The PDK used here is IHP SG13G2 with a modified .lib file: the timing, capacitance and power values were changed, while the .lef, .gds and wire RC files are unchanged. All results below are for the modified .lib, and differ from what the original PDK gives.

===== src/rtl/board_keeper.sv =====
// Gomoku board keeper: owns the black/white stone planes, commits handshaked
// moves, drives the external win checker and tracks turn/winner/game-over.
module board_keeper #(
  parameter int unsigned BOARD_N      = 15,
  parameter bit          FIRST_PLAYER = 1'b0
) (
  input  logic                         clk,
  input  logic                         rst,
  input  logic                         new_game,
  input  logic                         move_valid,
  input  logic [3:0]                   move_row,
  input  logic [3:0]                   move_col,
  output logic                         move_ready,
  output logic                         move_ack,
  output logic                         move_err,
  output logic [3:0]                   chk_row,
  output logic [3:0]                   chk_col,
  output logic [BOARD_N*BOARD_N-1:0]   chk_board,
  input  logic                         win_check,
  output logic [BOARD_N*BOARD_N-1:0]   black_board,
  output logic [BOARD_N*BOARD_N-1:0]   white_board,
  output logic                         turn,
  output logic                         game_over,
  output logic [1:0]                   winner,
  output logic [7:0]                   move_count
);

  localparam int unsigned CELLS = BOARD_N * BOARD_N;

  typedef enum logic [1:0] {
    IDLE  = 2'd0,
    CHECK = 2'd1,
    OVER  = 2'd2
  } state_t;

  state_t             state_q, state_d;
  logic [CELLS-1:0]   black_q, black_d;
  logic [CELLS-1:0]   white_q, white_d;
  logic [3:0]         row_q, row_d;
  logic [3:0]         col_q, col_d;
  logic               mover_q, mover_d;
  logic               turn_q, turn_d;
  logic               over_q, over_d;
  logic [1:0]         winner_q, winner_d;
  logic [7:0]         count_q, count_d;
  logic               ack_q, ack_d;
  logic               err_q, err_d;
  logic               ready_q, ready_d;

  logic               in_range;
  logic [7:0]         cell_idx;
  logic [CELLS-1:0]   cell_oh;
  logic               occupied;

  // Index is forced to 0 for off-board requests so the plane lookup never
  // selects beyond the plane; such requests are rejected regardless.
  always_comb begin
    in_range = (32'(move_row) < BOARD_N) && (32'(move_col) < BOARD_N);
    cell_idx = in_range ? 8'(32'(move_row) * BOARD_N + 32'(move_col)) : '0;
    cell_oh  = {{(CELLS-1){1'b0}}, 1'b1} << cell_idx;
    occupied = in_range && (black_q[cell_idx] || white_q[cell_idx]);
  end

  always_comb begin
    state_d  = state_q;
    black_d  = black_q;
    white_d  = white_q;
    row_d    = row_q;
    col_d    = col_q;
    mover_d  = mover_q;
    turn_d   = turn_q;
    over_d   = over_q;
    winner_d = winner_q;
    count_d  = count_q;
    ack_d    = 1'b0;
    err_d    = 1'b0;

    unique case (state_q)
      IDLE: begin
        if (move_valid) begin
          if (!in_range || occupied) begin
            err_d = 1'b1;
          end else begin
            if (turn_q) white_d = white_q | cell_oh;
            else        black_d = black_q | cell_oh;
            row_d   = move_row;
            col_d   = move_col;
            mover_d = turn_q;
            count_d = count_q + 8'd1;
            ack_d   = 1'b1;
            state_d = CHECK;
          end
        end
      end
      CHECK: begin
        if (win_check) begin
          winner_d = mover_q ? 2'b10 : 2'b01;
          over_d   = 1'b1;
          state_d  = OVER;
        end else if (count_q == 8'(CELLS)) begin
          winner_d = 2'b11;
          over_d   = 1'b1;
          state_d  = OVER;
        end else begin
          turn_d  = ~turn_q;
          state_d = IDLE;
        end
      end
      OVER: begin
        state_d = OVER;
      end
      default: begin
        state_d = IDLE;
      end
    endcase

    ready_d = (state_d == IDLE);

    if (new_game) begin
      state_d  = IDLE;
      black_d  = '0;
      white_d  = '0;
      row_d    = '0;
      col_d    = '0;
      mover_d  = 1'b0;
      turn_d   = FIRST_PLAYER;
      over_d   = 1'b0;
      winner_d = '0;
      count_d  = '0;
      ack_d    = 1'b0;
      err_d    = 1'b0;
      ready_d  = 1'b1;
    end
  end

  always_ff @(posedge clk or posedge rst) begin
    if (rst) begin
      state_q  <= IDLE;
      black_q  <= '0;
      white_q  <= '0;
      row_q    <= '0;
      col_q    <= '0;
      mover_q  <= 1'b0;
      turn_q   <= FIRST_PLAYER;
      over_q   <= 1'b0;
      winner_q <= '0;
      count_q  <= '0;
      ack_q    <= 1'b0;
      err_q    <= 1'b0;
      ready_q  <= 1'b1;
    end else begin
      state_q  <= state_d;
      black_q  <= black_d;
      white_q  <= white_d;
      row_q    <= row_d;
      col_q    <= col_d;
      mover_q  <= mover_d;
      turn_q   <= turn_d;
      over_q   <= over_d;
      winner_q <= winner_d;
      count_q  <= count_d;
      ack_q    <= ack_d;
      err_q    <= err_d;
      ready_q  <= ready_d;
    end
  end

  assign chk_board   = mover_q ? white_q : black_q;
  assign black_board = black_q;
  assign white_board = white_q;
  assign chk_row     = row_q;
  assign chk_col     = col_q;
  assign turn        = turn_q;
  assign game_over   = over_q;
  assign winner      = winner_q;
  assign move_count  = count_q;
  assign move_ack    = ack_q;
  assign move_err    = err_q;
  assign move_ready  = ready_q;

endmodule


===== config.mk =====
export PLATFORM = ihp-sg13g2
export DESIGN_NAME = board_keeper
export DESIGN_NICKNAME = d
export VERILOG_FILES = /design/src/rtl/board_keeper.sv
export SDC_FILE = /design/constraint.sdc
export NUM_CORES = 1
export LEC_CHECK = 0
export BUFFER_PORTS_ARGS = -buffer_cell sg13g2_buf_2
export CAP_MARGIN = 20
export CORE_ASPECT_RATIO = 1.2
export CORE_MARGIN = 20
export CORE_UTILIZATION = 59
export DETAILED_ROUTE_END_ITERATION = 8
export LIB_FILES = /design/modified/sg13g2_stdcell_typ_1p20V_25C.lib
export PLACE_DENSITY_LB_ADDON = 0.08
export SKIP_LAST_GASP = 1
export SYNTH_ARGS = -nofsm -noshare
export SYNTH_HDL_FRONTEND = slang
export SYNTH_SLANG_ARGS = --single-unit

===== constraint.sdc =====
create_clock -name clk -period 31.2 [get_ports clk]
set_clock_uncertainty 0.15 [all_clocks]
set_input_delay 6.24 -clock clk [delete_from_list [all_inputs] [get_ports clk]]
set_output_delay 6.24 -clock clk [all_outputs]
set_load 0.02 [all_outputs]

===== ihp-sg13g2_excerpts/config.mk =====
# From ihp-sg13g2/config.mk (excerpt)
# A value set with ?= is a default, which the design's own settings replace.
export DONT_USE_CELLS += \
sg13g2_lgcp_1 \
sg13g2_sighold \
sg13g2_slgcp_1 \
sg13g2_dfrbp_2
export IO_PLACER_V ?= Metal2
export IO_PLACER_H ?= Metal3
export MIN_ROUTING_LAYER    ?= Metal2
export MAX_ROUTING_LAYER    ?= Metal5

===== ihp-sg13g2_excerpts/tech.lef =====
# From ihp-sg13g2/lef/sg13g2_tech.lef (excerpt)
LAYER Metal2
  TYPE ROUTING ;
  DIRECTION VERTICAL ;
  PITCH 0.48 ;
  WIDTH 0.20 ;
END Metal2
LAYER Metal3
  TYPE ROUTING ;
  DIRECTION HORIZONTAL ;
  PITCH 0.42 ;
  WIDTH 0.20 ;
END Metal3
LAYER Metal4
  TYPE ROUTING ;
  DIRECTION VERTICAL ;
  PITCH 0.48 ;
  WIDTH 0.20 ;
END Metal4
LAYER Metal5
  TYPE ROUTING ;
  DIRECTION HORIZONTAL ;
  PITCH 0.42 ;
  WIDTH 0.20 ;
END Metal5
# From ihp-sg13g2/lef/sg13g2_stdcell.lef (excerpt)
SITE CoreSite
  CLASS CORE ;
  SIZE 0.48 BY 3.78 ;
END CoreSite

===== ihp-sg13g2_excerpts/setRC.tcl =====
# From ihp-sg13g2/setRC.tcl (excerpt)
# Resistance in kohm and capacitance in pF, per um of wire. Final timing uses extracted values instead.
set_layer_rc -layer Metal2 -resistance 2.53519E-03 -capacitance 1.69121E-04
set_layer_rc -layer Metal3 -resistance 1.54329E-03 -capacitance 1.82832E-04
set_layer_rc -layer Metal4 -resistance 6.31424E-04 -capacitance 1.66454E-04
set_layer_rc -layer Metal5 -resistance 6.84051E-04 -capacitance 8.57431E-05
set_wire_rc -signal -resistance 2.07259E-03 -capacitance 1.73072E-04
set_wire_rc -clock -resistance 2.48603E-03 -capacitance 1.44812E-04

===== ihp-sg13g2_excerpts/modified/cells.lib =====
/* modified .lib: these are not the original PDK's values */
/* Excerpt of the modified library that the flow read. It holds, for a selection of cell families,
   the type with the most total area after synthesis (run 1). Some cells of the worst setup path
   after synthesis (run 1) are included. Some of that path's arcs have their delay table, with only
   the index points near the path's slews and loads. Where several tables fit an arc's edges, the
   slowest sets its delay; tables that set no delay on this path are left out. The other tables are
   samples, cut to their first index points. Other cells, attributes and tables are omitted. */
/* /design/modified/sg13g2_stdcell_typ_1p20V_25C.lib (modified) */
library (sg13g2_stdcell_typ_1p20V_25C) {
  delay_model : table_lookup;
  capacitive_load_unit (1,pf);
  leakage_power_unit : "1pW";
  time_unit : "1ns";
  voltage_unit : "1V";
  nom_voltage : 1.2;
  power_lut_template (POWER_7x7ds1) {
    variable_1 : input_transition_time;
    variable_2 : total_output_net_capacitance;
  }
  lu_table_template (TIMING_DELAY_7x7ds1) {
    variable_1 : input_net_transition;
    variable_2 : total_output_net_capacitance;
  }
  power_lut_template (passive_POWER_7x1ds1) {
    variable_1 : input_transition_time;
  }
  cell (sg13g2_a21oi_1) {
    area : 9.072;
    cell_leakage_power : 92.7264;
    pin (Y) {
      direction : "output";
      function : "!((A1*A2)+B1)";
    }
    pin (A1) {
      direction : "input";
      capacitance : 0.00301392;
      rise_capacitance : 0.00298592;
      fall_capacitance : 0.00304192;
    }
    pin (A2) {
      direction : "input";
      capacitance : 0.00304949;
      rise_capacitance : 0.00309582;
      fall_capacitance : 0.00300316;
    }
    pin (B1) {
      direction : "input";
      capacitance : 0.00287829;
      rise_capacitance : 0.0029488;
      fall_capacitance : 0.00280779;
    }
  }
  cell (sg13g2_a221oi_1) {
    area : 14.5152;
    pin (Y) {
      direction : "output";
      function : "!((A1*A2)+(B1*B2)+C1)";
      timing () {
        related_pin : "A2";
        timing_sense : negative_unate;
        timing_type : combinational;
        when : "(A1 * B1 * !B2 * !C1)";
        cell_rise (TIMING_DELAY_7x7ds1) {
          index_1 ("0.0186, 0.0966, 0.174");
          index_2 ("0.001, 0.0234");
          values ( \
            "0.168442, 0.451956", \
            "0.211421, 0.49672", \
            "0.240619, 0.529975" \
          );
        }
      }
    }
    pin (A1) {
      direction : "input";
      capacitance : 0.00296655;
      rise_capacitance : 0.00294125;
      fall_capacitance : 0.00299185;
    }
    pin (A2) {
      direction : "input";
      capacitance : 0.00300247;
      rise_capacitance : 0.00305076;
      fall_capacitance : 0.00295419;
    }
    pin (B1) {
      direction : "input";
      capacitance : 0.00292453;
      rise_capacitance : 0.00291621;
      fall_capacitance : 0.00293285;
    }
    pin (B2) {
      direction : "input";
      capacitance : 0.00302059;
      rise_capacitance : 0.00308525;
      fall_capacitance : 0.00295594;
    }
    pin (C1) {
      direction : "input";
      capacitance : 0.0028559;
      rise_capacitance : 0.00293337;
      fall_capacitance : 0.00277843;
    }
  }
  cell (sg13g2_and2_1) {
    area : 9.072;
    cell_leakage_power : 200.911;
    pin (X) {
      direction : "output";
      function : "(A*B)";
      timing () {
        related_pin : "B";
        timing_sense : positive_unate;
        timing_type : combinational;
        cell_fall (TIMING_DELAY_7x7ds1) {
          index_1 ("0.0186, 0.0966");
          index_2 ("0.001, 0.0234, 0.039");
          values ( \
            "0.0596015, 0.114426, 0.148427", \
            "0.0944449, 0.150366, 0.184508" \
          );
        }
      }
    }
    pin (A) {
      direction : "input";
      capacitance : 0.00261884;
      rise_capacitance : 0.0026207;
      fall_capacitance : 0.00261696;
    }
    pin (B) {
      direction : "input";
      capacitance : 0.0026122;
      rise_capacitance : 0.00266718;
      fall_capacitance : 0.00255722;
    }
  }
  cell (sg13g2_buf_1) {
    area : 7.2576;
    cell_leakage_power : 76.1187;
    pin (X) {
      direction : "output";
      function : "A";
    }
    pin (A) {
      direction : "input";
      capacitance : 0.00162964;
      rise_capacitance : 0.00165077;
      fall_capacitance : 0.00160852;
    }
  }
  cell (sg13g2_buf_4) {
    area : 14.5152;
    pin (X) {
      direction : "output";
      function : "A";
      timing () {
        related_pin : "A";
        timing_sense : positive_unate;
        timing_type : combinational;
        cell_rise (TIMING_DELAY_7x7ds1) {
          index_1 ("0.0966, 0.174, 0.3294");
          index_2 ("0.001, 0.0936");
          values ( \
            "0.132823, 0.223438", \
            "0.167641, 0.261174", \
            "0.219499, 0.319363" \
          );
        }
      }
    }
    pin (A) {
      direction : "input";
      capacitance : 0.00266555;
      rise_capacitance : 0.00277862;
      fall_capacitance : 0.00255248;
    }
  }
  cell (sg13g2_dfrbpq_1) {
    area : 48.9888;
    cell_leakage_power : 724.933;
    pin (Q) {
      direction : "output";
      function : "IQ";
      timing () {
        related_pin : "CLK";
        timing_sense : non_unate;
        timing_type : rising_edge;
        cell_rise (TIMING_DELAY_7x7ds1) {
          index_1 ("0.0186, 0.0966");
          index_2 ("0.001, 0.0234");
          values ( \
            "0.186011, 0.263652", \
            "0.230721, 0.309045" \
          );
        }
      }
    }
    pin (CLK) {
      direction : "input";
      capacitance : 0.00288047;
      rise_capacitance : 0.00308812;
      fall_capacitance : 0.0026382;
      internal_power () {
        rise_power (passive_POWER_7x1ds1) {
          index_1 ("0.0186, 0.0966, 0.174");
          values ( \
            "0.0133666, 0.0128992, 0.0129311" \
          );
        }
      }
    }
    pin (D) {
      direction : "input";
      capacitance : 0.0014764;
      rise_capacitance : 0.00146591;
      fall_capacitance : 0.00148691;
    }
    pin (RESET_B) {
      direction : "input";
      capacitance : 0.00529013;
      rise_capacitance : 0.00530045;
      fall_capacitance : 0.00528152;
    }
    ff (IQ,IQN) {
      clear : "RESET_B'";
      clocked_on : "CLK";
      next_state : "D";
    }
  }
  cell (sg13g2_inv_1) {
    area : 5.4432;
    cell_leakage_power : 81.2741;
    pin (Y) {
      direction : "output";
      function : "!(A)";
      timing () {
        related_pin : "A";
        timing_sense : negative_unate;
        timing_type : combinational;
        cell_rise (TIMING_DELAY_7x7ds1) {
          index_1 ("0.0186, 0.0966");
          index_2 ("0.001, 0.0234, 0.039");
          values ( \
            "0.0339318, 0.14008, 0.211426", \
            "0.0657251, 0.210175, 0.284364" \
          );
        }
      }
    }
    pin (A) {
      direction : "input";
      capacitance : 0.00240866;
      rise_capacitance : 0.00245213;
      fall_capacitance : 0.0023652;
    }
  }
  cell (sg13g2_mux2_1) {
    area : 18.144;
    cell_leakage_power : 172.437;
    pin (X) {
      direction : "output";
      function : "(!S*A0)+(S*A1)";
      internal_power () {
        related_pin : "S";
        rise_power (POWER_7x7ds1) {
          index_1 ("0.0186, 0.0966");
          index_2 ("0.001, 0.0234");
          values ( \
            "0.011346, 0.0118217", \
            "0.0112318, 0.0116834" \
          );
        }
      }
    }
    pin (A0) {
      direction : "input";
      capacitance : 0.00297519;
      rise_capacitance : 0.00302062;
      fall_capacitance : 0.00292975;
    }
    pin (A1) {
      direction : "input";
      capacitance : 0.00308653;
      rise_capacitance : 0.00313178;
      fall_capacitance : 0.00304128;
    }
    pin (S) {
      direction : "input";
      capacitance : 0.00540383;
      rise_capacitance : 0.00545335;
      fall_capacitance : 0.00535431;
    }
  }
  cell (sg13g2_mux4_1) {
    area : 38.1024;
    pin (X) {
      direction : "output";
      function : "(A0*(!S0*!S1))+(A1*(S0*!S1))+(A2*(!S0*S1))+(A3*(S0*S1))";
      timing () {
        related_pin : "S0";
        timing_sense : negative_unate;
        timing_type : combinational;
        when : "(A2 * !A3 * S1)";
        cell_fall (TIMING_DELAY_7x7ds1) {
          index_1 ("0.0186, 0.0966");
          index_2 ("0.001, 0.0234, 0.039");
          values ( \
            "0.257182, 0.364028, 0.417127", \
            "0.309445, 0.416105, 0.469346" \
          );
        }
      }
    }
    pin (A0) {
      direction : "input";
      capacitance : 0.00297717;
      rise_capacitance : 0.00302369;
      fall_capacitance : 0.00293064;
    }
    pin (A1) {
      direction : "input";
      capacitance : 0.00295292;
      rise_capacitance : 0.00299659;
      fall_capacitance : 0.00290927;
    }
    pin (A2) {
      direction : "input";
      capacitance : 0.00297572;
      rise_capacitance : 0.0030204;
      fall_capacitance : 0.00293105;
    }
    pin (A3) {
      direction : "input";
      capacitance : 0.00304181;
      rise_capacitance : 0.00308523;
      fall_capacitance : 0.00299838;
    }
    pin (S0) {
      direction : "input";
      capacitance : 0.00882619;
      rise_capacitance : 0.0105188;
      fall_capacitance : 0.00713358;
    }
    pin (S1) {
      direction : "input";
      capacitance : 0.00536931;
      rise_capacitance : 0.00542843;
      fall_capacitance : 0.0053102;
    }
  }
  cell (sg13g2_nand2_1) {
    area : 7.2576;
    cell_leakage_power : 73.9335;
    pin (Y) {
      direction : "output";
      function : "!(A*B)";
    }
    pin (A) {
      direction : "input";
      capacitance : 0.00308795;
      rise_capacitance : 0.00313257;
      fall_capacitance : 0.00304332;
    }
    pin (B) {
      direction : "input";
      capacitance : 0.00318659;
      rise_capacitance : 0.00331275;
      fall_capacitance : 0.00306041;
    }
  }
  cell (sg13g2_nand4_1) {
    area : 10.8864;
    pin (Y) {
      direction : "output";
      function : "!(A*B*C*D)";
      timing () {
        related_pin : "D";
        timing_sense : negative_unate;
        timing_type : combinational;
        cell_fall (TIMING_DELAY_7x7ds1) {
          index_1 ("0.0186, 0.0966");
          index_2 ("0.001, 0.0234, 0.039");
          values ( \
            "0.0920815, 0.289588, 0.425617", \
            "0.120761, 0.321883, 0.458313" \
          );
        }
      }
    }
    pin (A) {
      direction : "input";
      capacitance : 0.003072;
      rise_capacitance : 0.00310564;
      fall_capacitance : 0.00303835;
    }
    pin (B) {
      direction : "input";
      capacitance : 0.00322106;
      rise_capacitance : 0.00332447;
      fall_capacitance : 0.00311765;
    }
    pin (C) {
      direction : "input";
      capacitance : 0.0032411;
      rise_capacitance : 0.00335811;
      fall_capacitance : 0.0031241;
    }
    pin (D) {
      direction : "input";
      capacitance : 0.00320929;
      rise_capacitance : 0.00333976;
      fall_capacitance : 0.00307884;
    }
  }
  cell (sg13g2_nor2_1) {
    area : 7.2576;
    cell_leakage_power : 111.117;
    pin (Y) {
      direction : "output";
      function : "!(A+B)";
      timing () {
        related_pin : "A";
        timing_sense : negative_unate;
        timing_type : combinational;
        cell_rise (TIMING_DELAY_7x7ds1) {
          index_1 ("0.0186, 0.0966");
          index_2 ("0.001, 0.0234");
          values ( \
            "0.0696335, 0.287042", \
            "0.108914, 0.338706" \
          );
        }
      }
    }
    pin (A) {
      direction : "input";
      capacitance : 0.00288865;
      rise_capacitance : 0.00286157;
      fall_capacitance : 0.00291572;
    }
    pin (B) {
      direction : "input";
      capacitance : 0.00277311;
      rise_capacitance : 0.00284313;
      fall_capacitance : 0.00270307;
    }
  }
  cell (sg13g2_o21ai_1) {
    area : 9.072;
    cell_leakage_power : 134.238;
    pin (Y) {
      direction : "output";
      function : "!((A1+A2)*B1)";
      timing () {
        related_pin : "A1";
        timing_sense : negative_unate;
        timing_type : combinational;
        cell_fall (TIMING_DELAY_7x7ds1) {
          index_1 ("0.0186, 0.0966, 0.174, 0.3294");
          index_2 ("0.001, 0.0234");
          values ( \
            "0.0426353, 0.130073", \
            "0.0673552, 0.162431", \
            "0.0826951, 0.189794", \
            "0.102552, 0.234185" \
          );
        }
      }
      internal_power () {
        related_pin : "B1";
        rise_power (POWER_7x7ds1) {
          index_1 ("0.0186, 0.0966, 0.174");
          index_2 ("0.001, 0.0234");
          values ( \
            "0.0022785, 0.00296946", \
            "0.00207216, 0.00265191", \
            "0.00227165, 0.00245729" \
          );
        }
      }
    }
    pin (A1) {
      direction : "input";
      capacitance : 0.00286582;
      rise_capacitance : 0.00294455;
      fall_capacitance : 0.00278708;
    }
    pin (A2) {
      direction : "input";
      capacitance : 0.00283951;
      rise_capacitance : 0.00299841;
      fall_capacitance : 0.00268061;
    }
    pin (B1) {
      direction : "input";
      capacitance : 0.00272819;
      rise_capacitance : 0.00280468;
      fall_capacitance : 0.00265169;
    }
  }
  cell (sg13g2_or2_1) {
    area : 9.072;
    cell_leakage_power : 108.001;
    pin (X) {
      direction : "output";
      function : "(A+B)";
    }
    pin (A) {
      direction : "input";
      capacitance : 0.00195031;
      rise_capacitance : 0.00194285;
      fall_capacitance : 0.00195777;
    }
    pin (B) {
      direction : "input";
      capacitance : 0.00181472;
      rise_capacitance : 0.00185568;
      fall_capacitance : 0.00177376;
    }
  }
  cell (sg13g2_or3_1) {
    area : 12.7008;
    pin (X) {
      direction : "output";
      function : "(A+B+C)";
      timing () {
        related_pin : "C";
        timing_sense : positive_unate;
        timing_type : combinational;
        cell_rise (TIMING_DELAY_7x7ds1) {
          index_1 ("0.0186, 0.0966");
          index_2 ("0.001, 0.0234");
          values ( \
            "0.0535794, 0.116396", \
            "0.0880148, 0.151685" \
          );
        }
      }
    }
    pin (A) {
      direction : "input";
      capacitance : 0.00204944;
      rise_capacitance : 0.0020578;
      fall_capacitance : 0.00204109;
    }
    pin (B) {
      direction : "input";
      capacitance : 0.00199683;
      rise_capacitance : 0.00202586;
      fall_capacitance : 0.0019678;
    }
    pin (C) {
      direction : "input";
      capacitance : 0.00189843;
      rise_capacitance : 0.00197452;
      fall_capacitance : 0.00182236;
    }
  }
  cell (sg13g2_xnor2_1) {
    area : 14.5152;
    cell_leakage_power : 132.442;
    pin (Y) {
      direction : "output";
      function : "!(A^B)";
      timing () {
        related_pin : "A";
        timing_sense : non_unate;
        timing_type : combinational;
        cell_rise (TIMING_DELAY_7x7ds1) {
          index_1 ("0.0186, 0.0966, 0.174");
          index_2 ("0.001, 0.0234");
          values ( \
            "0.0761545, 0.260981", \
            "0.114713, 0.306016", \
            "0.138666, 0.344914" \
          );
        }
      }
    }
    pin (A) {
      direction : "input";
      capacitance : 0.00511583;
      rise_capacitance : 0.00514603;
      fall_capacitance : 0.00508563;
    }
    pin (B) {
      direction : "input";
      capacitance : 0.00463036;
      rise_capacitance : 0.00464975;
      fall_capacitance : 0.00461098;
    }
  }
}

Results with the modified .lib:
# After elaboration in Yosys (flattened, before gate mapping)
# Index checks and enable logic that the tools add are counted.
# totals
mem_bits_ro	0
output_inout_bits	698
mem_count	0
ff_bits	476
mem_bits_rw	0
word_cells	107
inputBits	13
latch_bits	0
# op_classes
n_shift	1
n_mul	1
muxes	60
n_eq_ne	7
n_addsub	2
magnitude_cmp	3
bitwise	3
n_div	0
reduce_logical	17
# ops
cell	n
$mux 225	11
$or 225x225->225	2
$shl 1x8->225 const A	1
$mux 8	5
$mux 4	8
$mux 1	23
$mux 2	10
$bmux 1 s8	2
$lt 8x9->1 const B	1
$add 8x1->8 const B	1
$add 8x4->8	1
$eq 8x8->1 const B	1
$lt 4x4->1 const B	2
$mul 4x4->8 const B	1
$ne 2x2->1 const B	4
$reduce_and 4->1	2
$reduce_bool 2->1	4
$pmux 2 s3	1
$reduce_and 3->1	2
$logic_not 2->1	2
$reduce_bool 3->1	1
$eq 2x1->1 const B	1
$eq 2x2->1 const B	1
$logic_and 1x1->1	2
other kinds (4)	5

# Logic depth before layout (Yosys ltp)
# Gate-level depths: netlist (run 1).
# logic_depth
depth_word	13
ltp_mapped	21
mapped_depth_nobuf	11

# Worst setup path before layout (run 1)
# Ideal clock, no wire load.
# synth_timing
kind	in2reg
start	in move_row[1]
end	reg count_q[2], in the netlist move_count[2]
arrival_time_ns	8.716
setup_slack_ns	22.188
cell_stages	17
path_buffers	7
setup_ns	0.145
required_ns	30.905
cell_sequence	buf_8 -> buf_16 -> xnor2_1 -> xnor2_1 -> buf_4 -> buf_8 -> mux4_1 -> a221oi_1 -> o21ai_1 -> and2_1 -> a221oi_1 -> buf_2 -> or3_1 -> buf_8 -> buf_8 -> nand4_1 -> mux2_1
# synth_between
elab_chain_cells	10
elab_cells_between_ends	15
# synth_rtl
element	line	source
start, declared	11	input logic [3:0] move_row,
$mul 4x4->8 or $lt 4x4->1 (tied branches)	59, 58	
$add 8x4->8 or $logic_and 1x1->1 (tied branches)	59, 58	
$mux 8	59	cell_idx = in_range ? 8'(32'(move_row) * BOARD_N + 32'(move_col)) : '0;
$bmux 1 s8	61	occupied = in_range && (black_q[cell_idx] || white_q[cell_idx]);
$mux 1 (implied by the code)	61	
$logic_or 1x1->1	61	
$logic_and 1x1->1	61	
$logic_or 1x1->1 *	81	if (!in_range || occupied) begin
$ne 2x2->1 (no line) *	-	
$reduce_and 3->1 (no line) *	-	
end signal, assigned	161	count_q <= count_d;
end, declared	45	logic [7:0] count_q, count_d;
# Mark *: on every way between the ends. The rest lies on a longest branch, timed or not. The select of a mux whose other input is x is not followed.
# A chain may end at the register's enable or synchronous reset.

# Worst setup path in the final report (run 1)
# layout_timing
start	in move_row[1]
end	reg white_q[68], in the netlist white_board[68]
# layout_between
elab_chain_cells	10
elab_cells_between_ends	22
# layout_rtl
element	line	source
$mul 4x4->8 or $lt 4x4->1 (tied branches)	59, 58	
$add 8x4->8 or $logic_and 1x1->1 (tied branches)	59, 58	
$mux 8	59	
$bmux 1 s8 or $shl 1x8->225 (tied branches)	61, 60	
$mux 1 (implied by the code) or $or 225x225->225 (tied branches)	61, 84	
$logic_or 1x1->1 or $mux 225 (tied branches)	61, 84	
$logic_and 1x1->1 or $mux 225 (tied branches)	61, 81	
$logic_or 1x1->1 or $mux 225 (tied branches)	81, 80	
$ne 2x2->1 (no line) or $mux 225 (tied branches)	-	
$reduce_and 4->1 (no line) or $mux 225 (tied branches)	-	
end signal, assigned	154	white_q <= white_d;
end, declared	38	logic [CELLS-1:0] white_q, white_d;
# Several ways; a longest one is shown, not always the timed one. The select of a mux whose other input is x is not followed.

# The excerpt's cells in the synthesized netlist (run 1)
# synth_cell_usage
cell	n	area_um2
dfrbpq_1	475	23269.7
mux2_1	247	4481.6
o21ai_1	493	4472.5
nand2_1	500	3628.8
buf_1	182	1320.9
or2_1	134	1215.6
nor2_1	158	1146.7
a21oi_1	77	698.5
mux4_1	18	685.8
a221oi_1	30	435.5
buf_4	24	348.4
and2_1	17	154.2
nand4_1	12	130.6
xnor2_1	7	101.6
or3_1	7	88.9
inv_1	12	65.3
other types (21)	290	3409.0
all cells	2683	45653.7

# Slew, load and delay along the worst setup path after synthesis (run 1)
# Ideal clock, no wire load.
# synth_path_start
kind	in2reg
input_arrival_ns	6.2400
# synth_arcs
cell	pins	edge_in_out	input_transition_ns	output_load_pF	cell_delay_ns
buf_8	A->X	fall->fall	0.0000	0.0253	0.0740
buf_16	A->X	fall->fall	0.0288	0.0326	0.0869
xnor2_1	A->Y	fall->rise	0.0265	0.0106	0.1594
xnor2_1	B->Y	rise->rise	0.1637	0.0028	0.1740
buf_4	A->X	rise->rise	0.1089	0.0756	0.2118
buf_8	A->X	rise->rise	0.1078	0.0869	0.1552
mux4_1	S0->X	rise->fall	0.0693	0.0030	0.3004
a221oi_1	A2->Y	fall->rise	0.0507	0.0029	0.2108
o21ai_1	A1->Y	rise->fall	0.1539	0.0026	0.0859
and2_1	B->X	fall->fall	0.0467	0.0057	0.0838
a221oi_1	A2->Y	fall->rise	0.0288	0.0019	0.1857
buf_2	A->X	rise->rise	0.1359	0.0139	0.1487
or3_1	C->X	rise->rise	0.0524	0.0063	0.0834
buf_8	A->X	rise->rise	0.0418	0.0181	0.0871
buf_8	A->X	rise->rise	0.0279	0.0332	0.0861
nand4_1	D->Y	rise->fall	0.0357	0.0054	0.1369
mux2_1	S->X	fall->rise	0.1190	0.0015	0.2063
# synth_path_end
arrival_time_ns	8.7164
required_ns	30.9049
setup_slack_ns	22.1884

Results with the modified .lib:
==> metrics.md, run 1 <==
| Metric | Value |
|---|---|
| Run status | `finished with violations` |
| Failing checks | `fanout limit` |
| Initial antenna violation count | `0` |
| Relative slew slack | `a little over half` |
| DR vias | `~24k` |
| Slew Viols, Final | `0` |
| WP data arrival | `roughly 12 ns` |
| Combinational Power Share | `5.9%` |
| Clock tree from TritonCTS | `done` |
| WHS Endpoint | `white_board[51]` |
| Total internal power | `between 1.5 and 2 mW` |
| Vias per cell | `roughly 6.9` |
| H-tree Lvls | `4` |
| Starting Density | `60.3%` |
| Synth top area share | `51.0%` |
| Initial DRT Pass Iterations | `5` |
| Slowest cell on crit path | `a221oi_1` |
| Post-CTS Resized | `0` |
| Die width | `slightly below 300 µm` |
| Final setup viols | `0` |
| Core area | `between 0.07 and 0.08 mm²` |
| Crit-path leading delay family | `buffers and inverters` |
| Switching Share | `between 10 and 15%` |
| Leading area contributor after synthesis | `dfrbpq_1` |
| Power per cell area | `about 35 mW/mm²` |
| Reg2Reg Launch Point | `black_board[79]` |
| Critical hold path startpoint | `white_board[51]` |
| Most frequent CP cell | `buf_1` |
| Crit path largest cell delay | `approximately 0.55 ns` |
| Gr ovfl total | `0` |
| Slew of the pin with the lowest slew margin | `~1.2 ns` |
| Hold path depth | `2` |
| Root Driver | `buf_16` |
| Worst Setup Slack, final | `between 15 and 20 ns` |
| CP Capture Type | `flop` |
| Sink Count | `~480` |
| Final Non-Filler Cells | `3514` |
| Area grow syn2layout | `21.2%` |
| Filler cells | `roughly 3.3k` |
| Largest net degree at the start of global routing | `17` |
| CP startpoint kind | `input pin` |
| Cell row count | `~80` |
| Final min period | `11.66 ns` |
| Post-synthesis sequential area ratio | `about half` |
| CP Max Fanout | `8` |
| Max_cap viols | `0` |
| Peak Freq | `around 0.086 GHz` |
| Commonest non-fill, non-tap cells in the layout | `buf_2, nand2_1, o21ai_1, dfrbpq_1, buf_1` |
| Crit-path cells | `buf_2 > xnor2_1 > xnor2_1 > buf_1 > buf_1 > buf_1 > mux4_1 > a221oi_1 > o21ai_1 > nor2b_1 > a221oi_1 > nand2_1 > buf_1 > buf_1 > buf_1 > o21ai_1` |
| Cells after synthesis | `roughly 2.7k` |
| Boundary Pins | `slightly above 700` |
| Post-CTS setup repair buffer count | `0` |
| RSZ-0062 raised after global routing | `no` |
| Total track usage | `approximately 17%` |
| Metal3 Routed Length | `about 61000 µm` |
| Setup TNS | `0 ns` |
| Metal4 wire length | `9280 µm` |
| R2r endpoint | `white_board[68]` |
| Dpl cells | `about 3.4k` |
| Mapped Area | `0.0457 mm²` |
| Chip height | `345 µm` |
| Max clock buf depth | `3` |
| Ys Warns | `1` |
| #FFs+latches synth | `475` |
| Avg Synthesized Cell Area | `approximately 17 µm²` |
| Sequential power share | `51.3%` |
| Later-pin clock latency in the skew report | `about 0.34 ns` |
| Post-Route WL | `approximately 140000 µm` |
| DP Worst Slack | `roughly 19 ns` |
| Buf+Inv Stages, Crit Path | `7` |
| Req. time, crit path | `roughly 31 ns` |
| First-pass GRT wire length | `around 190000 µm` |
| Final period util | `a little under two fifths` |
| Post-Synthesis Net Count | `between 2k and 3k` |
| N_diodes | `0` |
| Switch Pwr | `0.242 mW` |
| Number of CTS-inserted buffers | `77` |
| Worst hold margin | `a little under 0.2 ns` |
| WL per Instance | `about 39 µm` |
| Placer Congestion | `around 0.63` |
| Fin nets | `3524` |
| DRC Markers | `0` |
| Vias in the first global route | `roughly 24k` |
| Synth unique cells | `37` |
| Commonest non-fill, non-tap cell in the layout | `buf_2` |
| Max VDD drop | `1.16 mV` |
| Die area | `0.101 mm²` |
| Leakage power | `~1500 nW` |
| Min-Delay Path Class | `reg -> reg` |
| Post-DRT Antenna Nets | `0` |
| FF-to-FF setup slack | `27.49 ns` |
| Hold_buf cts | `0` |
| Max-fanout violation count | `1` |
| Reg area | `0.0233 mm²` |
| Port-buffer cells | `710` |
| Multi-input gate area | `just under 0.02 mm²` |
| Total power draw | `a little under 2 mW` |
| Metal2 Wirelength | `roughly 66000 µm` |
| WS Path Type | `in -> reg` |
| Clock power frac | `between 40% and 50%` |
| N_taps | `0` |
| Final HPWL DP | `110000 µm` |
| Initial drt markers | `1860` |
| Synth area leaders | `dfrbpq_1, mux2_1, o21ai_1, nand2_1, buf_1` |
| CTS clk-pin slew, worst paths | `roughly 0.03 ns` |
| Worst Reg2Reg Path Length in Cells | `11` |
| Final Hold Fails | `0` |
| Layout cell share with drive strength beyond 1 | `a little under a quarter` |
| Top layer in use | `Metal5` |
## synth_stat cells (all sizes together)
master    n
buf     292
xnor2     7
or4       6
nand3    58
and4      8
nor4     11
a22oi     7
or3       7
a21oi    87
nand2b   15
and2     17
xor2      4
nand3b   20
dfrbpq  475
or2     134
nand4    12
inv      12
nor3     44
nor2    158
o21ai   493
a21o      6
nand2   500
nor2b    11
mux2    247
a221oi   30
mux4     18
and3      4
## routing by layer
metal	global-route usage [%]	vias to the layer above
Metal5	0	-
Metal4	1.21	31
Metal3	26.6	1158
Metal2	41.2	11800
Metal1	-	11200
## kinds of logic after synthesis
group,synth area share [%]
simple gates,18.0
compound gates,12.9
flops,51.0
buf+inv,6.46
mux,11.3
xor+xnor,0.350
## worst max path at each step
stage | end | cells past startpoint | from | slack (ns)
finish | white_board[68] | 16 | move_row[1] | 19.54
global route | white_board[188] | 16 | move_row[1] | 19.26
CTS | white_board[191] | 16 | move_row[1] | 19.70
detailed placement | white_board[67] | 16 | move_row[1] | 19.31
global placement | white_board[181] | 16 | move_row[1] | 19.47
floorplan | black_board[0] | 1 | rst | 10.49
## layout make-up
type                    count  area share, %
flip-flops and latches    475           42.1
multi-input cells        1904           35.1
clock buffers              82           6.72
repair buffers           1041           16.0
inverters                  12          0.118
## stage by stage
stage	cell area [µm²]	utilization (%)
floorplan	45700	-
global placement	51600	68.2
detailed placement	51600	68.2
CTS	55300	73.1
global route	55300	73.1
finish	55300	73.1
## worst min-delay path, stage by stage, from the launching register on
cell and delay (ns):
dfrbpq_1 0.22, nand2_1 0.05, o21ai_1 0.04
## power groups by stage
| stage | logic [mW] | clock network, mW | registers, mW |
|---|---|---|---|
| 6_report | 0.115 | 0.836 | 1.00 |
| 5_1_grt | 0.122 | 0.852 | 1.00 |
| 4_1_cts | 0.113 | 0.831 | 1.00 |
| 3_5_place_dp | 0.112 | 0 | 1.01 |
| 3_3_place_gp | 0.111 | 0 | 1.01 |
| 2_1_floorplan | 0.0904 | 0 | 1.05 |
## sequential cells by signal (all words and copies together), names as in the netlist
signal / flops
state_q: 2
move_ready: 1
move_err: 1
white_board: 225
mover_q: 1
chk_row: 4
turn: 1
winner: 2
move_count: 8
game_over: 1
chk_col: 4
black_board: 225
Note: power is estimated with default switching activity, not from simulation.
==> run 2: changes to the inputs <==
Settings changed: CORE_UTILIZATION 59 to 54.
Clock period 31.2 ns to 11.72 ns, I/O delays scaled along.
Results with the modified .lib:
==> run 2 against run 1 <==
Against the previous run: the run still ends with fanout limit unresolved; via count is 2.9% lower; global-route usage down 1.0 points; non-clock buffer count is 2 lower; critical path type unchanged; hold slack better by 0.0051 ns.
==> metrics.md, run 2 (synthesis results as in run 1) <==
| Metric | Value |
|---|---|
| Run status | `finished with violations` |
| Failing checks | `fanout limit` |
| Area grow syn2layout | `21.2% (about the same)` |
| Power per cell area | `93.9 mW/mm² (+170%)` |
| WL per Instance | `39.5 µm (+1.9%)` |
| Fin nets | `3522 (-0.057%)` |
| WS Path Type | `in -> reg` |
| Number of CTS-inserted buffers | `77 (unchanged)` |
| Post-CTS Resized | `0 (unchanged)` |
| Final Hold Fails | `0 (unchanged)` |
| First-pass GRT wire length | `197000 µm (+1.1%)` |
| Hold_buf cts | `0 (unchanged)` |
| Initial DRT Pass Iterations | `5 (unchanged)` |
| WHS Endpoint | `black_board[49]` |
| Vias per cell | `6.69 (-2.9%)` |
| Final setup viols | `0 (unchanged)` |
| Req. time, crit path | `11.76 ns (-19.46 ns)` |
| Placer Congestion | `0.647 (+2.7%)` |
| H-tree Lvls | `4 (unchanged)` |
| Peak Freq | `0.128 GHz` |
| Layout cell share with drive strength beyond 1 | `23.1% (+0.042 points)` |
| Min-Delay Path Class | `reg -> reg` |
| Max-fanout violation count | `1 (unchanged)` |
| N_diodes | `0 (unchanged)` |
| N_taps | `0 (unchanged)` |
| Sink Count | `475 (unchanged)` |
| Port-buffer cells | `710 (unchanged)` |
| Hold path depth | `2 (unchanged)` |
| CP startpoint kind | `input pin` |
| Die width | `305 µm (+3.9%)` |
| Fin util | `66.5% (-6.6 points)` |
| Commonest non-fill, non-tap cells in the layout | `buf_2, nand2_1, o21ai_1, dfrbpq_1, buf_1` |
| RSZ-0062 raised after global routing | `no` |
| Reg2Reg Launch Point | `white_board[151]` |
| CP Max Fanout | `8 (unchanged)` |
| Max_cap viols | `0 (unchanged)` |
| Max clock buf depth | `3 (unchanged)` |
| Post-Route WL | `139000 µm (+1.9%)` |
| Commonest non-fill, non-tap cell in the layout | `buf_2` |
| Clock tree from TritonCTS | `done` |
| Chip height | `359 µm (+4.0%)` |
| Total track usage | `15.8% (-1.0 points)` |
| Slew Viols, Final | `0 (unchanged)` |
| Cell row count | `83 (+5.1%)` |
| Starting Density | `54.9% (-5.4 points)` |
| Leakage power | `1890 nW (+26%)` |
| Relative slew slack | `52.8% (-0.69 points)` |
| Critical hold path startpoint | `black_board[49]` |
| Slew of the pin with the lowest slew margin | `1.18 ns (+0.0172 ns)` |
| Worst hold margin | `0.202 ns (+0.00512 ns)` |
| Root Driver | `buf_16` |
| Worst Reg2Reg Path Length in Cells | `12 (+1)` |
| Vias in the first global route | `23.3k (-0.88%)` |
| WP data arrival | `7.84 ns (-3.84 ns)` |
| Max VDD drop | `2.73 mV (+140%)` |
| Total power draw | `5.20 mW (+170%)` |
| R2r endpoint | `white_board[135]` |
| Post-DRT Antenna Nets | `0 (unchanged)` |
| CTS clk-pin slew, worst paths | `0.03 ns (about the same)` |
| Later-pin clock latency in the skew report | `0.35 ns (about the same)` |
| Gr ovfl total | `0 (unchanged)` |
| Die area | `0.110 mm² (+8.1%)` |
| CP Capture Type | `flop` |
| FF-to-FF setup slack | `7.96 ns (-19.53 ns)` |
| Largest net degree at the start of global routing | `17 (unchanged)` |
| DRC Markers | `0 (unchanged)` |
| Filler cells | `3914 (+18%)` |
| Post-CTS setup repair buffer count | `0 (unchanged)` |
| Final min period | `between 7 and 8 ns` |
| Setup TNS | `0 ns (unchanged)` |
| Final period util | `66.6%` |
| Initial antenna violation count | `0 (unchanged)` |
| Final HPWL DP | `113000 µm (+2.3%)` |
| Initial drt markers | `1572 (-15%)` |
| Core area | `0.0831 mm² (+9.8%)` |
| DR vias | `23.5k (-2.9%)` |
| Boundary Pins | `711 (unchanged)` |
## run 2: routing by layer
layer | GRT usage (%) | routed length [µm] | part of all wire [%]
Metal2 | 35.3 | 63800 | 46
Metal4 | 1.08 | 6430 | 4.6
Metal5 | 0.140 | 609 | 0.44
Metal3 | 27.6 | 68000 | 49
## run 2: layout make-up
type | count | area [µm²] | area share (%)
inverter | 12 | 67.1 | 0.121
sequential | 475 | 23300 | 42.1
clock buffer | 82 | 3720 | 6.72
multi-input combinational | 1904 | 19400 | 35.1
timing repair buffer | 1039 | 8830 | 16.0
## run 2: critical path, cell delays in order
cell	delay, ns
buf_2	0.13
xnor2_1	0.30
xnor2_1	1.05
buf_1	0.54
buf_1	0.33
buf_1	0.32
nor3_1	0.13
nor4_1	0.22
nor4_1	0.22
a221oi_1	0.33
a21oi_1	0.41
nand2b_1	0.36
buf_1	0.28
buf_1	0.23
buf_1	0.27
buf_1	0.26
o21ai_1	0.10
## run 2: worst max path at each step
stage                     depth (start not counted)                to         from
after floorplan                                   1    black_board[0]          rst
after global placement                           17  white_board[132]  move_row[1]
after detailed placement                         17  black_board[131]  move_row[1]
after CTS                                        17  black_board[131]  move_row[1]
after global routing                             17  white_board[135]  move_row[1]
final                                            17  white_board[135]  move_row[1]
## run 2: power by group
part           total (mW)  internal (mW)  switching, mW
Sequential           2.67           2.66        0.00366
Combinational       0.307          0.124          0.183
Clock                2.22           1.76          0.456
Total                5.20           4.55          0.642
## run 2: through the flow
stage	cells	worst slack [ns]	instance area, µm²
after floorplan	2683	1.91	45700
after global placement	3430	3.93	51600
after detailed placement	3430	3.69	51600
after CTS	3512	4.08	55300
after global routing	3512	3.52	55300
final	3512	3.92	55300
==> run 3: changes to the inputs <==
Settings changed: CORE_UTILIZATION 54 to 49.
Clock period 11.72 ns to 6.35 ns, I/O delays scaled along.
Results with the modified .lib:
==> run 3 against run 2 <==
Against the previous run: the flow still finishes with violations (fanout limit); non-clock buffer count up 21; core utilization fell by 5.9 points; power rose by 85%; critical path depth is 3 lower; hold slack improved by 0.0028 ns; die area rose by 8.9%; clock power increased by 86%; largest cell class unchanged.
==> metrics.md, run 3 (synthesis results as in run 1) <==
| Metric | Value |
|---|---|
| Leakage power | `2290 nW (+21%)` |
| CP startpoint kind | `input pin` |
| Post-Route WL | `144000 µm (+3.8%)` |
| Initial DRT Pass Iterations | `5 (unchanged)` |
| Root Driver | `buf_16` |
| Sink Count | `475 (unchanged)` |
| Cell row count | `87 (+4.8%)` |
| WP data arrival | `5.69 ns (-2.15 ns)` |
| Setup TNS | `0 ns (unchanged)` |
| Chip height | `374 µm (+4.4%)` |
| Max_cap viols | `0 (unchanged)` |
| Die width | `319 µm (+4.3%)` |
| Port-buffer cells | `710 (unchanged)` |
| RSZ-0062 raised after global routing | `no` |
| H-tree Lvls | `4 (unchanged)` |
| Total internal power | `8.40 mW (+85%)` |
| Max VDD drop | `5.77 mV (+110%)` |
| Power per cell area | `173 mW/mm² (+84%)` |
| Final min period | `5.67 ns` |
| Peak Freq | `around 0.18 GHz` |
| Total track usage | `15.2% (-0.61 points)` |
| First-pass GRT wire length | `204000 µm (+3.7%)` |
| Clock power frac | `42.9% (about the same)` |
| CP Capture Type | `flop` |
| Final period util | `approximately nine tenths` |
| Total power draw | `9.61 mW (+85%)` |
| DP Area | `0.0518 mm² (+0.33%)` |
| Slew of the pin with the lowest slew margin | `1.37 ns (+0.191 ns)` |
| DRC Markers | `0 (unchanged)` |
| Dpl cells | `3451 (+0.61%)` |
| Sequential power share | `51.2% (about the same)` |
| Post-CTS Resized | `0 (unchanged)` |
| Boundary Pins | `711 (unchanged)` |
| Failing checks | `fanout limit` |
| Layout cell share with drive strength beyond 1 | `23.2% (+0.089 points)` |
| Run status | `finished with violations` |
| Post-DRT Antenna Nets | `0 (unchanged)` |
| Final Hold Fails | `0 (unchanged)` |
| Combinational Power Share | `5.9% (about the same)` |
| Later-pin clock latency in the skew report | `0.36 ns (about the same)` |
| Commonest non-fill, non-tap cells in the layout | `buf_2, nand2_1, o21ai_1, dfrbpq_1, buf_1` |
| Placer Congestion | `0.641 (-0.85%)` |
| Max clock buf depth | `3 (unchanged)` |
| Clock tree from TritonCTS | `done` |
| Metal4 wire length | `6590 µm (+2.4%)` |
| Final setup viols | `0 (unchanged)` |
| Number of CTS-inserted buffers | `77 (unchanged)` |
| Commonest non-fill, non-tap cell in the layout | `buf_2` |
| WS Path Type | `in -> reg` |
| Final HPWL DP | `118000 µm (+4.5%)` |
| Filler cells | `4682 (+20%)` |
| Vias in the first global route | `23.7k (+1.5%)` |
| Min-Delay Path Class | `reg -> reg` |
| DR vias | `23.7k (+0.74%)` |
| WL per Instance | `40.8 µm (+3.2%)` |
| Gr ovfl total | `0 (unchanged)` |
| Post-CTS setup repair buffer count | `0 (unchanged)` |
| N_taps | `0 (unchanged)` |
| Switch Pwr | `1.21 mW (+88%)` |
| Fin nets | `3543 (+0.60%)` |
| Fin util | `60.6% (-5.9 points)` |
| Initial antenna violation count | `0 (unchanged)` |
| Final Non-Filler Cells | `3533 (+0.60%)` |
| Hold_buf cts | `0 (unchanged)` |
| Core area | `0.0916 mm² (+10%)` |
| Initial drt markers | `1821 (+16%)` |
| Metal3 Routed Length | `69600 µm (+2.4%)` |
| Max-fanout violation count | `1 (unchanged)` |
| Largest net degree at the start of global routing | `17 (unchanged)` |
| Slew Viols, Final | `0 (unchanged)` |
| Relative slew slack | `45.2% (-7.6 points)` |
| Req. time, crit path | `6.37 ns (-5.39 ns)` |
| Metal2 Wirelength | `67800 µm (+6.3%)` |
| Switching Share | `12.5% (+0.18 points)` |
| Die area | `0.119 mm² (+8.9%)` |
| Area grow syn2layout | `21.5%` |
| Final instance area | `0.0555 mm² (+0.31%)` |
| N_diodes | `0 (unchanged)` |
| CTS clk-pin slew, worst paths | `0.03 ns (about the same)` |
| CP Max Fanout | `8 (unchanged)` |
| Vias per cell | `6.70 (+0.14%)` |
| Starting Density | `49.9% (-5.1 points)` |
-- run 3: metrics by stage --
step                setup slack (ns)  hold slack [ns]
floorplan                       1.10            0.235
global placement               0.572            0.185
detailed placement             0.492            0.193
CTS                            0.887            0.204
global route                   0.504            0.221
finish                         0.679            0.205
-- run 3: per-layer routing --
metal / part of all wire [%] / track usage, % / up-vias
Metal5: 0.081 / 0 / -
Metal4: 4.6 / 0.599 / 19
Metal3: 48 / 25.9 / 843
Metal2: 47 / 35.5 / 11500
Metal1: - / - / 11300
-- run 3: worst max-delay path, cell delays in order --
cell	delay [ns]
buf_2	0.12
xnor2_1	0.28
xnor2_1	0.64
buf_2	0.39
buf_1	0.33
mux4_1	0.40
a221oi_1	0.30
o21ai_1	0.19
and4_1	0.16
a221oi_1	0.38
nand2_1	0.60
buf_2	0.31
buf_1	0.20
o21ai_1	0.11
-- run 3: path summary, 6_finish.rpt --
kind,to,depth (start not counted),from,slack [ns]
setup / recovery,black_board[65],14,move_row[1],0.68
hold / removal,white_board[49],2,white_board[49],0.20
setup reg to reg,white_board[69],9,state_q[1],2.91
hold reg to reg,white_board[49],2,white_board[49],0.20
max in group asynchronous,white_board[118],8,rst,3.06
min in group asynchronous,black_board[1],2,rst,1.11
-- run 3: layout make-up --
cell class | count | area [µm²] | share of cell area (%)
repair buffers | 1060 | 9000 | 16.2
multi-input cells | 1904 | 19400 | 35.0
inverters | 12 | 70.8 | 0.128
clock buffers | 82 | 3720 | 6.70
flip-flops and latches | 475 | 23300 | 41.9
-- run 3: power by group through the flow --
stage	Clock [mW]	Combinational [mW]	Sequential (mW)
global placement	0	0.557	4.97
floorplan	0	0.443	5.01
finish	4.12	0.571	4.92
CTS	4.11	0.566	4.92
detailed placement	0	0.564	4.97
global route	4.22	0.609	4.92
